[src/rtl/stopwatch_ctrl.sv]
// MM:SS stopwatch: IDLE/RUN/PAUSE FSM, TICK_DIV prescaler, cascaded BCD digits.
// All outputs registered (1-cycle latency from inputs); no backpressure, pulses are always accepted.
module stopwatch_ctrl #(
    parameter int TICK_DIV = 1000000,
    parameter int TICK_W   = 24
) (
    input  logic       clk,
    input  logic       rst_n,
    input  logic       start_stop,
    input  logic       clear,
    output logic [3:0] sec_ones,
    output logic [3:0] sec_tens,
    output logic [3:0] min_ones,
    output logic [3:0] min_tens,
    output logic       running,
    output logic       tick,
    output logic       wrap
);

    typedef enum logic [1:0] {IDLE, RUN, PAUSE} state_t;

    localparam logic [TICK_W-1:0] TERM = TICK_W'(TICK_DIV - 1);

    state_t            state_q, state_d;
    logic [TICK_W-1:0] presc_q, presc_d;
    logic [3:0]        so_q, so_d, st_q, st_d, mo_q, mo_d, mt_q, mt_d;
    logic              running_q, running_d, tick_q, tick_d, wrap_q, wrap_d;
    logic              inc;

    always_comb begin
        state_d = state_q;
        presc_d = presc_q;
        so_d    = so_q;
        st_d    = st_q;
        mo_d    = mo_q;
        mt_d    = mt_q;
        tick_d  = 1'b0;
        wrap_d  = 1'b0;
        inc     = 1'b0;

        case (state_q)
            IDLE: begin
                presc_d = '0;
                if (start_stop) state_d = RUN;
            end
            RUN: begin
                // A pause landing on terminal count still takes the increment.
                if (presc_q == TERM) begin
                    presc_d = '0;
                    inc     = 1'b1;
                end else begin
                    presc_d = presc_q + 1'b1;
                end
                if (start_stop) state_d = PAUSE;
            end
            PAUSE: begin
                if (clear) begin
                    state_d = IDLE;
                    presc_d = '0;
                    so_d    = 4'd0;
                    st_d    = 4'd0;
                    mo_d    = 4'd0;
                    mt_d    = 4'd0;
                end else if (start_stop) begin
                    state_d = RUN;
                end
            end
            default: state_d = IDLE;
        endcase

        // Range checks use >= so a corrupted digit still rolls back into range.
        if (inc) begin
            tick_d = 1'b1;
            if (so_q >= 4'd9) begin
                so_d = 4'd0;
                if (st_q >= 4'd5) begin
                    st_d = 4'd0;
                    if (mo_q >= 4'd9) begin
                        mo_d = 4'd0;
                        if (mt_q >= 4'd5) begin
                            mt_d   = 4'd0;
                            wrap_d = 1'b1;
                        end else begin
                            mt_d = mt_q + 4'd1;
                        end
                    end else begin
                        mo_d = mo_q + 4'd1;
                    end
                end else begin
                    st_d = st_q + 4'd1;
                end
            end else begin
                so_d = so_q + 4'd1;
            end
        end

        running_d = (state_d == RUN);
    end

    always_ff @(posedge clk or negedge rst_n) begin
        if (!rst_n) begin
            state_q   <= IDLE;
            presc_q   <= '0;
            so_q      <= 4'd0;
            st_q      <= 4'd0;
            mo_q      <= 4'd0;
            mt_q      <= 4'd0;
            running_q <= 1'b0;
            tick_q    <= 1'b0;
            wrap_q    <= 1'b0;
        end else begin
            state_q   <= state_d;
            presc_q   <= presc_d;
            so_q      <= so_d;
            st_q      <= st_d;
            mo_q      <= mo_d;
            mt_q      <= mt_d;
            running_q <= running_d;
            tick_q    <= tick_d;
            wrap_q    <= wrap_d;
        end
    end

    assign sec_ones = so_q;
    assign sec_tens = st_q;
    assign min_ones = mo_q;
    assign min_tens = mt_q;
    assign running  = running_q;
    assign tick     = tick_q;
    assign wrap     = wrap_q;

endmodule
[config.mk]
export PLATFORM = asap7
export DESIGN_NAME = stopwatch_ctrl
export DESIGN_NICKNAME = d
export VERILOG_FILES = /design/src/rtl/stopwatch_ctrl.sv
export SDC_FILE = /design/constraint.sdc
export NUM_CORES = 1
export LEC_CHECK = 0
export ABC_AREA = 1
export BUFFER_PORTS_ARGS = -buffer_cell BUFx2_ASAP7_75t_R
export CAP_MARGIN = 5
export CELL_PAD_IN_SITES_DETAIL_PLACEMENT = 1
export CELL_PAD_IN_SITES_GLOBAL_PLACEMENT = 2
export CORE_MARGIN = 2.5
export CORE_UTILIZATION = 41
export CORNER = WC
export DETAILED_ROUTE_END_ITERATION = 12
export GPL_TIMING_DRIVEN = 0
export HOLD_SLACK_MARGIN = 5.0
export MAX_ROUTING_LAYER = M5
export PLACE_DENSITY = 0.8
export SYNTH_ARGS = -nofsm -noshare
export SYNTH_HDL_FRONTEND = slang
export SYNTH_SLANG_ARGS = --single-unit
export TNS_END_PERCENT = 1
[constraint.sdc]
# times in ps, capacitances in fF
create_clock -name clk -period 490 [get_ports clk]
set_input_delay 0 -clock clk [delete_from_list [all_inputs] [get_ports clk]]
set_output_delay 0 -clock clk [all_outputs]
set_load 5 [all_outputs]
Word-level counts from Yosys, hierarchy flattened

Cells that the tools add are included.
W data, S select, Z words.

Register bits after elaboration: 45
Input port bits: 4
Output and inout bits: 19
Logic and storage cells: 66

Add/subtract/negate cells: 5
Magnitude comparators: 4
Eq/ne operators: 5
Muxes and demuxes: 37
Reductions and logical operators: 6

Operator list:

| kind                    | number |
|---|---|
| $mux W4                 | 22 |
| $pmux W24 S3            | 1 |
| $mux W24                | 2 |
| $add A24 B1 Y24 const B | 1 |
| $eq A24 B20 Y1 const B  | 1 |
| $add A4 B1 Y4 const B   | 4 |
| $ge A4 B3 Y1 const B    | 2 |
| $ge A4 B4 Y1 const B    | 2 |
| $mux W1                 | 8 |
| $mux W2                 | 3 |
| $pmux W2 S3             | 1 |
| $eq A2 B1 Y1 const B    | 2 |
| $reduce_and A2 Y1       | 2 |
| $reduce_bool A2 Y1      | 2 |
| $reduce_bool A3 Y1      | 1 |
| $eq A2 B2 Y1 const B    | 1 |
| $logic_not A2 Y1        | 1 |
| $ne A2 B2 Y1 const B    | 1 |

Depth between registers and ports, before layout

Gate-level depths: netlist (run 1).

Depth after elaboration: 6
Mapped depth: 10
Gate-level depth less buffers: 9

Worst setup path after synthesis (run 1)

OpenSTA, ideal clock, no wires.

Path type: reg-to-reg
Start: register presc_q[0]
End: register st_q[0], in the netlist sec_tens[0]
Setup time: 36.1 ps
Arrival time: 379.9 ps
Required time: 453.9 ps
Path slack: 74.0 ps
Cell stages (with the launch flop): 9
Cells stage by stage: DFFASRHQNx1 -> NOR3x2 -> NAND2x2 -> NOR2x2 -> NAND2x2 -> NOR2x2 -> AOI21x1 -> NAND2x1 -> NAND2x2

Longest elaborated chain between the ends: 4

RTL lines:

| element                  | RTL line | text |
|---|---|---|
| start: declaration       | 25       | `logic [TICK_W-1:0] presc_q, presc_d;` |
| start signal: assignment | 113      | `presc_q <= presc_d;` |
| $eq A24 B20 Y1           | 48       | `if (presc_q == TERM) begin` |
| $mux W1                  | 48       |  |
| $mux W1                  | 41       | `case (state_q)` |
| $mux W4                  | 72       | `if (inc) begin` |
| named net st_d[0]        | 26       | `logic [3:0] so_q, so_d, st_q, st_d, mo_q, mo_d, mt_q, mt_d;` |
| end signal: assignment   | 115      | `st_q <= st_d;` |
| end: declaration         | 26       |  |

The timed path passes the listed nets, and every way through them passes these cells.
A chain may end at the register's enable or synchronous reset.

Worst setup path in the final report (run 1)

Start: register presc_q[21]
End: register mt_q[2], in the netlist min_tens[2]

Longest elaborated chain between the ends: 4

RTL lines:

| element                | RTL line | text |
|---|---|---|
| $eq A24 B20 Y1         | 48       |  |
| $mux W1                | 48       |  |
| $mux W1                | 41       |  |
| $mux W4                | 72       |  |
| named net mt_d[2]      | 26       |  |
| end signal: assignment | 117      | `mt_q <= mt_d;` |
| end: declaration       | 26       |  |

The timed path passes the listed nets, and every way through them passes these cells.

==> results of run 1 <==
cells by family (layout without fill, tap and decap cells):
logic type / count (synthesis) / in the layout / share of synthesized area
buffers and inverters: 75 / 116 / 0.0878
other: 1 / 44 / 0.000881
xor gates and xnor gates: 8 / 8 / 0.0261
DFF: 44 / 44 / 0.336
AOI/OAI and AO/OA: 69 / 69 / 0.156
and+or+nand+nor: 179 / 179 / 0.394
placed cells by master (no fill, tap or decap), types with 7 or more instances in the layout:
| master | instances |
|---|---|
| AND2x2 | 19 |
| AND3x1 | 17 |
| AO21x1 | 16 |
| BUFx2 | 37 |
| DFFASRHQNx1 | 44 |
| INVx1 | 50 |
| INVx2 | 9 |
| NAND2x1 | 39 |
| NAND2x2 | 14 |
| NAND3x1 | 13 |
| NOR2x1 | 40 |
| NOR2x2 | 8 |
| NOR3x1 | 9 |
| OA21x2 | 9 |
| OAI21x1 | 29 |
| OR3x1 | 7 |
| TIEHIx1 | 44 |
| XOR2x2 | 7 |
cell type report:
cell class,count,area (um2),area share
Sequential cell,44,16.7,0.290
Inverter,59,2.71,0.0472
Tap cell,80,2.33,0.0406
Clock buffer,7,0.787,0.0137
Timing Repair Buffer,34,2.76,0.0480
Buffer,16,1.65,0.0287
Multi-Input combinational cell,256,28.6,0.498
Tie cell,44,1.92,0.0335
registers in the layout, summed over array words and instances (netlist names):
name	cells
min_tens	4
presc_q	24
running	1
sec_tens	4
state_q	1
tick	1
sec_ones	4
min_ones	4
wrap	1
worst max-delay path, stage by stage, from the launching register on:
cell	delay, ps
DFFASRHQNx1	128
NAND2x1	57
NOR2x2	31
NAND2x2	25
NOR2x2	26
NAND2x2	34
NOR2x2	29
AOI21x1	44
NAND2x1	31
NAND2x2	19
how the worst max path moves through the flow:
stage                        endpoint  slack (ps)  cells after the start
after CTS                 sec_tens[0]          30                      9
final                     min_tens[2]          36                      9
after floorplan           sec_tens[0]          74                      8
after global placement    sec_tens[0]          33                      9
after global routing      min_tens[2]          15                      9
after detailed placement  sec_tens[0]          36                      9
stage by stage:
stage / setup slack (ps) / instances / instance area, um2 / hold WS [ps]
after CTS: 29.8 / 534 / 56.7 / 5.98
after global routing: 14.5 / 540 / 57.4 / 14.5
after detailed placement: 36.1 / 521 / 55.5 / 56.8
after global placement: 33.4 / 521 / 55.5 / 55.6
final: 35.7 / 540 / 57.4 / 19.5
after floorplan: 74.0 / 419 / 51.6 / -28.2
timing repair:
| action | CTS | global route |
|---|---|---|
| setup endpoints to repair | 0 | 0 |
| hold buffers | 6 | 4 |
| hold endpoints to repair | 47 | 28 |
power groups by stage:
stage	Sequential (uW)	Clock (uW)	Combinational (uW)
final	60.0	49.5	71.6
after global routing	60.4	53.0	75.9
after CTS	60.1	50.7	71.2
after detailed placement	61.7	0	69.3
after global placement	61.5	0	68.9
after floorplan	61.0	0	56.4
metal layers:
| metal | up-vias | wire length (um) |
|---|---|---|
| M7 | - | 0 |
| M6 | 0 | 0 |
| M5 | 0 | 21 |
| M4 | 21 | 31 |
| M3 | 80 | 479 |
| M2 | 1871 | 451 |
| M1 | 1310 | - |
==> impl_metrics.env, run 1 <==
export IMPL_max_freq_mhz=2200
export IMPL_seq_power_share=0.332
export IMPL_clk_pin_slew_worst_paths_ps=37
export IMPL_cts_tree="built"
export IMPL_rsz0062_at_grt="no"
export IMPL_synthCells=376
export IMPL_power_switching_uw=81.7
export IMPL_m2_usage=0.114
export IMPL_routed_via_density=6.08
export IMPL_ios=23
export IMPL_antenna_cells=0
export IMPL_port_buffers=22
export IMPL_synth_area_per_cell_um2=0.132
export IMPL_grt_max_degree=45
export IMPL_synth_seq_cells=44
export IMPL_status="finished clean"
export IMPL_gp_congestion=0.609
export IMPL_utilization=0.485
export IMPL_final_setup_skew_ps=7.09
export IMPL_core_area_um2=118
export IMPL_maxSlewHeadroom=0.632
export IMPL_area_growth_pct=15.6
export IMPL_ctsResizeCount=0
export IMPL_worstMarginPinSlew_ps=118
export IMPL_cp_end_kind="flop"
export IMPL_fp_dieH_um=16.0
export IMPL_drive_above_1_share=0.289
export IMPL_yosysUniqueCellTypes=34
export IMPL_rows=40
export IMPL_dominantRegCellSynth="DFFASRHQNx1"
export IMPL_total_power_uw=181
export IMPL_ys_seq_area_frac=0.336
export IMPL_cts_root_buffer="BUFx4"
export IMPL_powerDensity_mw_per_mm2=3150
export IMPL_drt_wl_total_um=983
export IMPL_hold_path_class="in -> reg"
export IMPL_clkPwrFrac=0.273
export IMPL_synthMostInstantiatedCell="INVx1"
export IMPL_crit_required_ps=545
export IMPL_p_int_uw=98.8
export IMPL_grtUsageTotal=0.0612
export IMPL_swShare=0.451
export IMPL_r2r_cells=9
export IMPL_grt_pass1_wl_um=1610
export IMPL_startpoint="presc_q[21]"
export IMPL_vias=3282
export IMPL_hold_viol_final=0
export IMPL_post_route_period_util=0.927
export IMPL_synth_area_leaders="DFFASRHQNx1 (34%), NOR2x1 (7.0%), NAND2x1 (6.9%)"
export IMPL_dp_hpwl_um=769
export IMPL_cts_sinks=44
export IMPL_crit_reg2reg_launch="presc_q[21]"
export IMPL_crit_type="reg -> reg"
export IMPL_drv_cap=0
export IMPL_holdPathEnd="state_q[1]"
export IMPL_start_kind="flop"
export IMPL_fin_crit_ps=454
export IMPL_use_m3=0.0931
export IMPL_clockBufferDepth=2
export IMPL_synth_warnings=1
export IMPL_postCtsSetupRepairBufs=0
export IMPL_async_flop_share=1.00
export IMPL_die_w_um=16.0
export IMPL_drc_errors=0
export IMPL_cp_arrival_ps=509
export IMPL_cts_buffers=5
export IMPL_fin_nets=464
export IMPL_r2r_end="min_tens[2]"
export IMPL_clk_latency_ps=84
export IMPL_drtIter0Drc=64
export IMPL_setup_tns_ps=0
export IMPL_power_leakage_uw=0.660
export IMPL_grt_pass1_vias=3201
export IMPL_r2r_slack_ps=36
export IMPL_holdPathStages=4
export IMPL_start_util=0.420
export IMPL_synth_area_leader_cell="DFFASRHQNx1"
export IMPL_cp_max_fo=5
export IMPL_h_tree_depth=2
export IMPL_slew_viol_final=0
export IMPL_grtUsagem4=0.00976
export IMPL_wl_per_cell_um=1.82
export IMPL_min_from="start_stop"
export IMPL_power_frac_comb=0.395
export IMPL_synth_area_um2=49.7
export IMPL_setup_viol_count_final=0
export IMPL_detail_route_antenna_nets=0
export IMPL_dieArea_um2=256
export IMPL_overflow=0
export IMPL_grt_busiest_layer="M2"
export IMPL_dr_pass1_iters=2
export IMPL_ys_top_cells_by_count="INVx1 (50), DFFASRHQNx1 (44), NOR2x1 (40)"
export IMPL_fill_cells=834
export IMPL_vdd_drop_max_uv=1590
export IMPL_synth_top_area_frac=0.336
(Power assumes the default switching activity.)
==> inputs of run 2 (changes only) <==
--- a/config.mk
+++ b/config.mk
@@ -10,7 +10,7 @@
 export CAP_MARGIN = 5
 export CELL_PAD_IN_SITES_DETAIL_PLACEMENT = 1
 export CELL_PAD_IN_SITES_GLOBAL_PLACEMENT = 2
-export CORE_MARGIN = 2.5
+export CORE_MARGIN = 1
 export CORE_UTILIZATION = 41
 export CORNER = WC
 export DETAILED_ROUTE_END_ITERATION = 12
==> impl_metrics.env, run 2 (synthesized netlist as in run 1, its figures left out) <==
export IMPL_status="finished clean"
export IMPL_wl_per_cell_um=1.78
export IMPL_cp_arrival_ps=514
export IMPL_drt_wl_total_um=954
export IMPL_antenna_cells=0
export IMPL_fill_cells=824
export IMPL_timing_final_ws_setup_ps=32.8
export IMPL_layout_common_cells="INVx1 (50), DFFASRHQNx1 (44), TIEHIx1 (44)"
export IMPL_cts_sinks=44
export IMPL_vias=3275
export IMPL_overflow=0
export IMPL_drc_errors=0
export IMPL_crit_buf_inv=0
export IMPL_wl_m2_um=427
export IMPL_r2r_cells=9
export IMPL_slowest_delay_ps=129
export IMPL_hold_viol_final=0
export IMPL_largest_reg_flops=24
export IMPL_dp_hpwl_um=742
export IMPL_hold_path_class="in -> async"
export IMPL_critical_path_slowest_cell="DFFASRHQNx1"
export IMPL_detail_route_antenna_nets=0
export IMPL_crit_reg2reg_launch="presc_q[21]"
export IMPL_slew_viol_final=0
export IMPL_wl_m4_um=34
export IMPL_grt_pass1_wl_um=1590
export IMPL_drive_above_1_share=0.284
export IMPL_area_growth_pct=14.6
export IMPL_start_util=0.420
export IMPL_power_leakage_uw=0.650
export IMPL_clk_pin_slew_worst_paths_ps=38
export IMPL_cts_hold_buf=8
export IMPL_dr_pass1_iters=4
export IMPL_crit_type="reg -> reg"
export IMPL_fin_nets=460
export IMPL_cp_max_fo=5
export IMPL_grt_max_degree=38
export IMPL_fin_crit_ps=457
export IMPL_grt_pass1_vias=3225
export IMPL_regMostFlops="presc_q"
export IMPL_worstMarginPinSlew_ps=270
export IMPL_cp_depth=9
export IMPL_cp_cell_sequence="NAND2x1 -> NOR2x2 -> NAND2x2 -> NOR2x2 -> NAND2x2 -> NOR2x2 -> AOI21x1 -> NAND2x1 -> NAND2x2"
export IMPL_cp_end_kind="flop"
export IMPL_post_route_period_util=0.933
export IMPL_clockBufferDepth=2
export IMPL_cts_root_buffer="BUFx4"
export IMPL_core_area_um2=118
export IMPL_setup_tns_ps=0
export IMPL_cp_top_family="simple AND/OR/NAND/NOR gates"
export IMPL_crit_required_ps=547
export IMPL_h_tree_depth=2
export IMPL_setup_viol_count_final=0
export IMPL_powerDensity_mw_per_mm2=3190
export IMPL_gp_congestion=0.591
export IMPL_fp_dieH_um=13.0
export IMPL_die_w_um=13.0
export IMPL_ctsResizeCount=0
export IMPL_max_freq_mhz=2190
export IMPL_startpoint="presc_q[21]"
export IMPL_maxSlewHeadroom=0.158
export IMPL_r2r_slack_ps=33
export IMPL_clk_latency_ps=84
export IMPL_cts_tree="built"
export IMPL_drtIter0Drc=64
export IMPL_port_buffers=22
export IMPL_cts_buffers=5
export IMPL_drv_cap=0
export IMPL_total_power_uw=182
export IMPL_utilization=0.481
export IMPL_holdWs_ps=13.0
export IMPL_ios=23
export IMPL_postCtsSetupRepairBufs=0
export IMPL_start_kind="flop"
export IMPL_place_ws_ps=31.9
export IMPL_grtUsageTotal=0.0966
export IMPL_vdd_drop_max_uv=1480
export IMPL_rows=40
export IMPL_layout_commonest_cell="INVx1"
export IMPL_dieArea_um2=169
export IMPL_routed_via_density=6.10
export IMPL_final_setup_skew_ps=5.78
export IMPL_m3WireLength_um=470
export IMPL_rsz0062_at_grt="no"
## run 2: per-stage QoR
step | area (um2) | cells
floorplan | 51.6 | 419
global placement | 55.5 | 521
detailed placement | 55.5 | 521
CTS | 56.9 | 537
global route | 56.9 | 537
finish | 56.9 | 537
## run 2: path summary, 6_finish.rpt
check                         endpoint
max                        sec_tens[0]
min                        sec_tens[3]
max reg2reg                sec_tens[0]
min reg2reg                sec_tens[1]
max in group asynchronous   presc_q[3]
min in group clk            state_q[1]
## run 2: power breakdown
group | internal [uW] | switching, uW | total (uW)
Combinational | 22.1 | 47.7 | 70.3
Sequential | 53.1 | 6.87 | 60.1
Clock | 23.4 | 27.8 | 51.2
Total | 98.6 | 82.4 | 182
## run 2: layer usage
metal | global-route usage | up-vias | share of wire
M7 | - | - | 0
M6 | - | 0 | 0
M5 | 0.0190 | 0 | 0.022
M4 | 0.0158 | 19 | 0.036
M3 | 0.148 | 64 | 0.49
M2 | 0.178 | 1889 | 0.45
M1 | - | 1303 | -
## run 2: final cells by class
class                   count  area, um2  area share
repair buffers             30       2.19      0.0384
tie cells                  44       1.92      0.0338
plain buffers              16       1.65      0.0289
multi-input cells         256       28.6       0.502
flip-flops and latches     44       16.7       0.293
well taps                  80       2.33      0.0410
inverters                  59       2.71      0.0476
clock inverters             1     0.0729     0.00128
clock buffers               7      0.787      0.0138
## run 2: worst register-to-register path: stages, from the launching register on
cell,delay [ps]
DFFASRHQNx1,129
NAND2x1,58
NOR2x2,30
NAND2x2,26
NOR2x2,26
NAND2x2,33
NOR2x2,29
AOI21x1,46
NAND2x1,30
NAND2x2,23
==> inputs of run 3 (changes only) <==
--- a/config.mk
+++ b/config.mk
@@ -8,10 +8,8 @@
 export ABC_AREA = 1
 export BUFFER_PORTS_ARGS = -buffer_cell BUFx2_ASAP7_75t_R
 export CAP_MARGIN = 5
-export CELL_PAD_IN_SITES_DETAIL_PLACEMENT = 1
-export CELL_PAD_IN_SITES_GLOBAL_PLACEMENT = 2
 export CORE_MARGIN = 1
-export CORE_UTILIZATION = 41
+export CORE_UTILIZATION = 61
 export CORNER = WC
 export DETAILED_ROUTE_END_ITERATION = 12
 export GPL_TIMING_DRIVEN = 0
==> impl_metrics.env, run 3 (synthesized netlist as in run 1, its figures left out) <==
export IMPL_detail_route_antenna_nets=0
export IMPL_cp_depth=9
export IMPL_fp_dieH_um=11.0
export IMPL_postCtsSetupRepairBufs=0
export IMPL_ios=23
export IMPL_rsz0062_at_grt="no"
export IMPL_utilization=0.710
export IMPL_start_util=0.622
export IMPL_grt_pass1_wl_um=1400
export IMPL_cp_top_family="simple AND/OR/NAND/NOR gates"
export IMPL_fin_nets=463
export IMPL_die_w_um=11.0
export IMPL_min_from="clear"
export IMPL_holdPathStages=5
export IMPL_clk_latency_ps=86
export IMPL_gp_congestion=0.605
export IMPL_layout_common_cells="INVx1 (50), DFFASRHQNx1 (44), TIEHIx1 (44)"
export IMPL_drt_wl_total_um=833
export IMPL_slew_viol_final=0
export IMPL_cp_max_fo=5
export IMPL_crit_reg2reg_launch="presc_q[21]"
export IMPL_cts_sinks=44
export IMPL_start_kind="flop"
export IMPL_cts_root_buffer="BUFx2"
export IMPL_cp_cell_sequence="NAND2x1 -> NOR2x2 -> NAND2x2 -> NOR2x2 -> NAND2x2 -> NOR2x2 -> AOI21x1 -> NAND2x1 -> NAND2x2"
export IMPL_post_route_period_util=0.952
export IMPL_regMostFlops="presc_q"
export IMPL_max_freq_mhz=2140
export IMPL_hold_path_class="in -> reg"
export IMPL_slowest_delay_ps=135
export IMPL_setup_tns_ps=0
export IMPL_dp_hpwl_um=642
export IMPL_power_leakage_uw=0.651
export IMPL_cp_arrival_ps=525
export IMPL_critical_path_slowest_cell="DFFASRHQNx1"
export IMPL_cts_tree="built"
export IMPL_largest_reg_flops=24
export IMPL_routed_via_density=6.28
export IMPL_drv_cap=0
export IMPL_cts_hold_buf=11
export IMPL_dieArea_um2=122
export IMPL_status="finished clean"
export IMPL_r2r_slack_ps=24
export IMPL_clockBufferDepth=2
export IMPL_grtUsageTotal=0.114
export IMPL_crit_buf_inv=0
export IMPL_total_power_uw=174
export IMPL_port_buffers=22
export IMPL_cts_buffers=5
export IMPL_grt_max_degree=45
export IMPL_fin_crit_ps=466
export IMPL_vdd_drop_max_uv=1700
export IMPL_antenna_cells=0
export IMPL_drtIter0Drc=76
export IMPL_drc_errors=0
export IMPL_core_area_um2=79.9
export IMPL_hold_viol_final=0
export IMPL_holdPathEnd="min_tens[3]"
export IMPL_worstMarginPinSlew_ps=116
export IMPL_wl_per_cell_um=1.58
export IMPL_drive_above_1_share=0.289
export IMPL_clk_pin_slew_worst_paths_ps=64
export IMPL_dr_pass1_iters=3
export IMPL_vias=3302
export IMPL_setup_viol_count_final=0
export IMPL_powerDensity_mw_per_mm2=3070
export IMPL_cp_end_kind="flop"
export IMPL_area_growth_pct=14.1
export IMPL_layout_commonest_cell="INVx1"
export IMPL_r2r_cells=9
export IMPL_final_setup_skew_ps=10.1
export IMPL_grt_pass1_vias=3093
export IMPL_rows=33
export IMPL_h_tree_depth=2
export IMPL_crit_type="reg -> reg"
export IMPL_overflow=0
export IMPL_r2r_end="sec_tens[0]"
export IMPL_maxSlewHeadroom=0.638
export IMPL_crit_required_ps=549
-- run 3: worst min-delay path, stage by stage --
cell,delay (ps)
BUFx2,19
BUFx2,25
AND3x1,36
BUFx4f,35
AOI211x1,17
-- run 3: worst max-delay path by stage --
| stage | slack, ps | start | end |
|---|---|---|---|
| 3_5_place_dp | 36 | presc_q[21] | sec_tens[0] |
| 5_1_grt | 4 | presc_q[21] | sec_tens[0] |
| 4_1_cts | 25 | presc_q[0] | sec_tens[0] |
| 6_report | 24 | presc_q[21] | sec_tens[0] |
| 2_1_floorplan | 74 | presc_q[0] | sec_tens[0] |
| 3_3_place_gp | 41 | presc_q[21] | sec_tens[0] |
-- run 3: final cells by class --
cell class,count,area [um2]
Buffer,16,1.65
Fill cell,456,23.2
Timing Repair Buffer,33,2.48
Inverter,59,2.71
Multi-Input combinational cell,256,28.6
Tie cell,44,1.92
Sequential cell,44,16.7
Tap cell,66,1.92
Clock buffer,6,0.539
Clock inverter,2,0.175
-- run 3: metal layers --
metal	vias up	routed length [um]	GRT usage	share of wire
M1	1309	-	-	-
M2	1826	336	0.210	0.40
M3	147	410	0.176	0.49
M4	20	66	0.0174	0.079
M5	0	20	0.0218	0.024
M6	0	0	-	0
M7	-	0	-	0
-- run 3: per-stage QoR --
step	setup slack, ps	cell area (um2)	hold slack (ps)	std cells
after CTS	24.8	56.7	11.2	526
final	23.7	56.7	13.5	526
after global routing	3.75	56.7	10.9	526
after detailed placement	36.2	55.1	56.9	507
after floorplan	74.0	51.6	-28.2	419
after global placement	41.0	55.1	54.6	507
-- run 3: power by group --
group	leakage (uW)	total, uW	switching (uW)	internal [uW]
sequential	0.0801	60.0	6.91	53.0
combinational	0.560	70.2	47.2	22.4
clock	0.0108	43.9	28.4	15.5
total	0.651	174	82.5	91.0
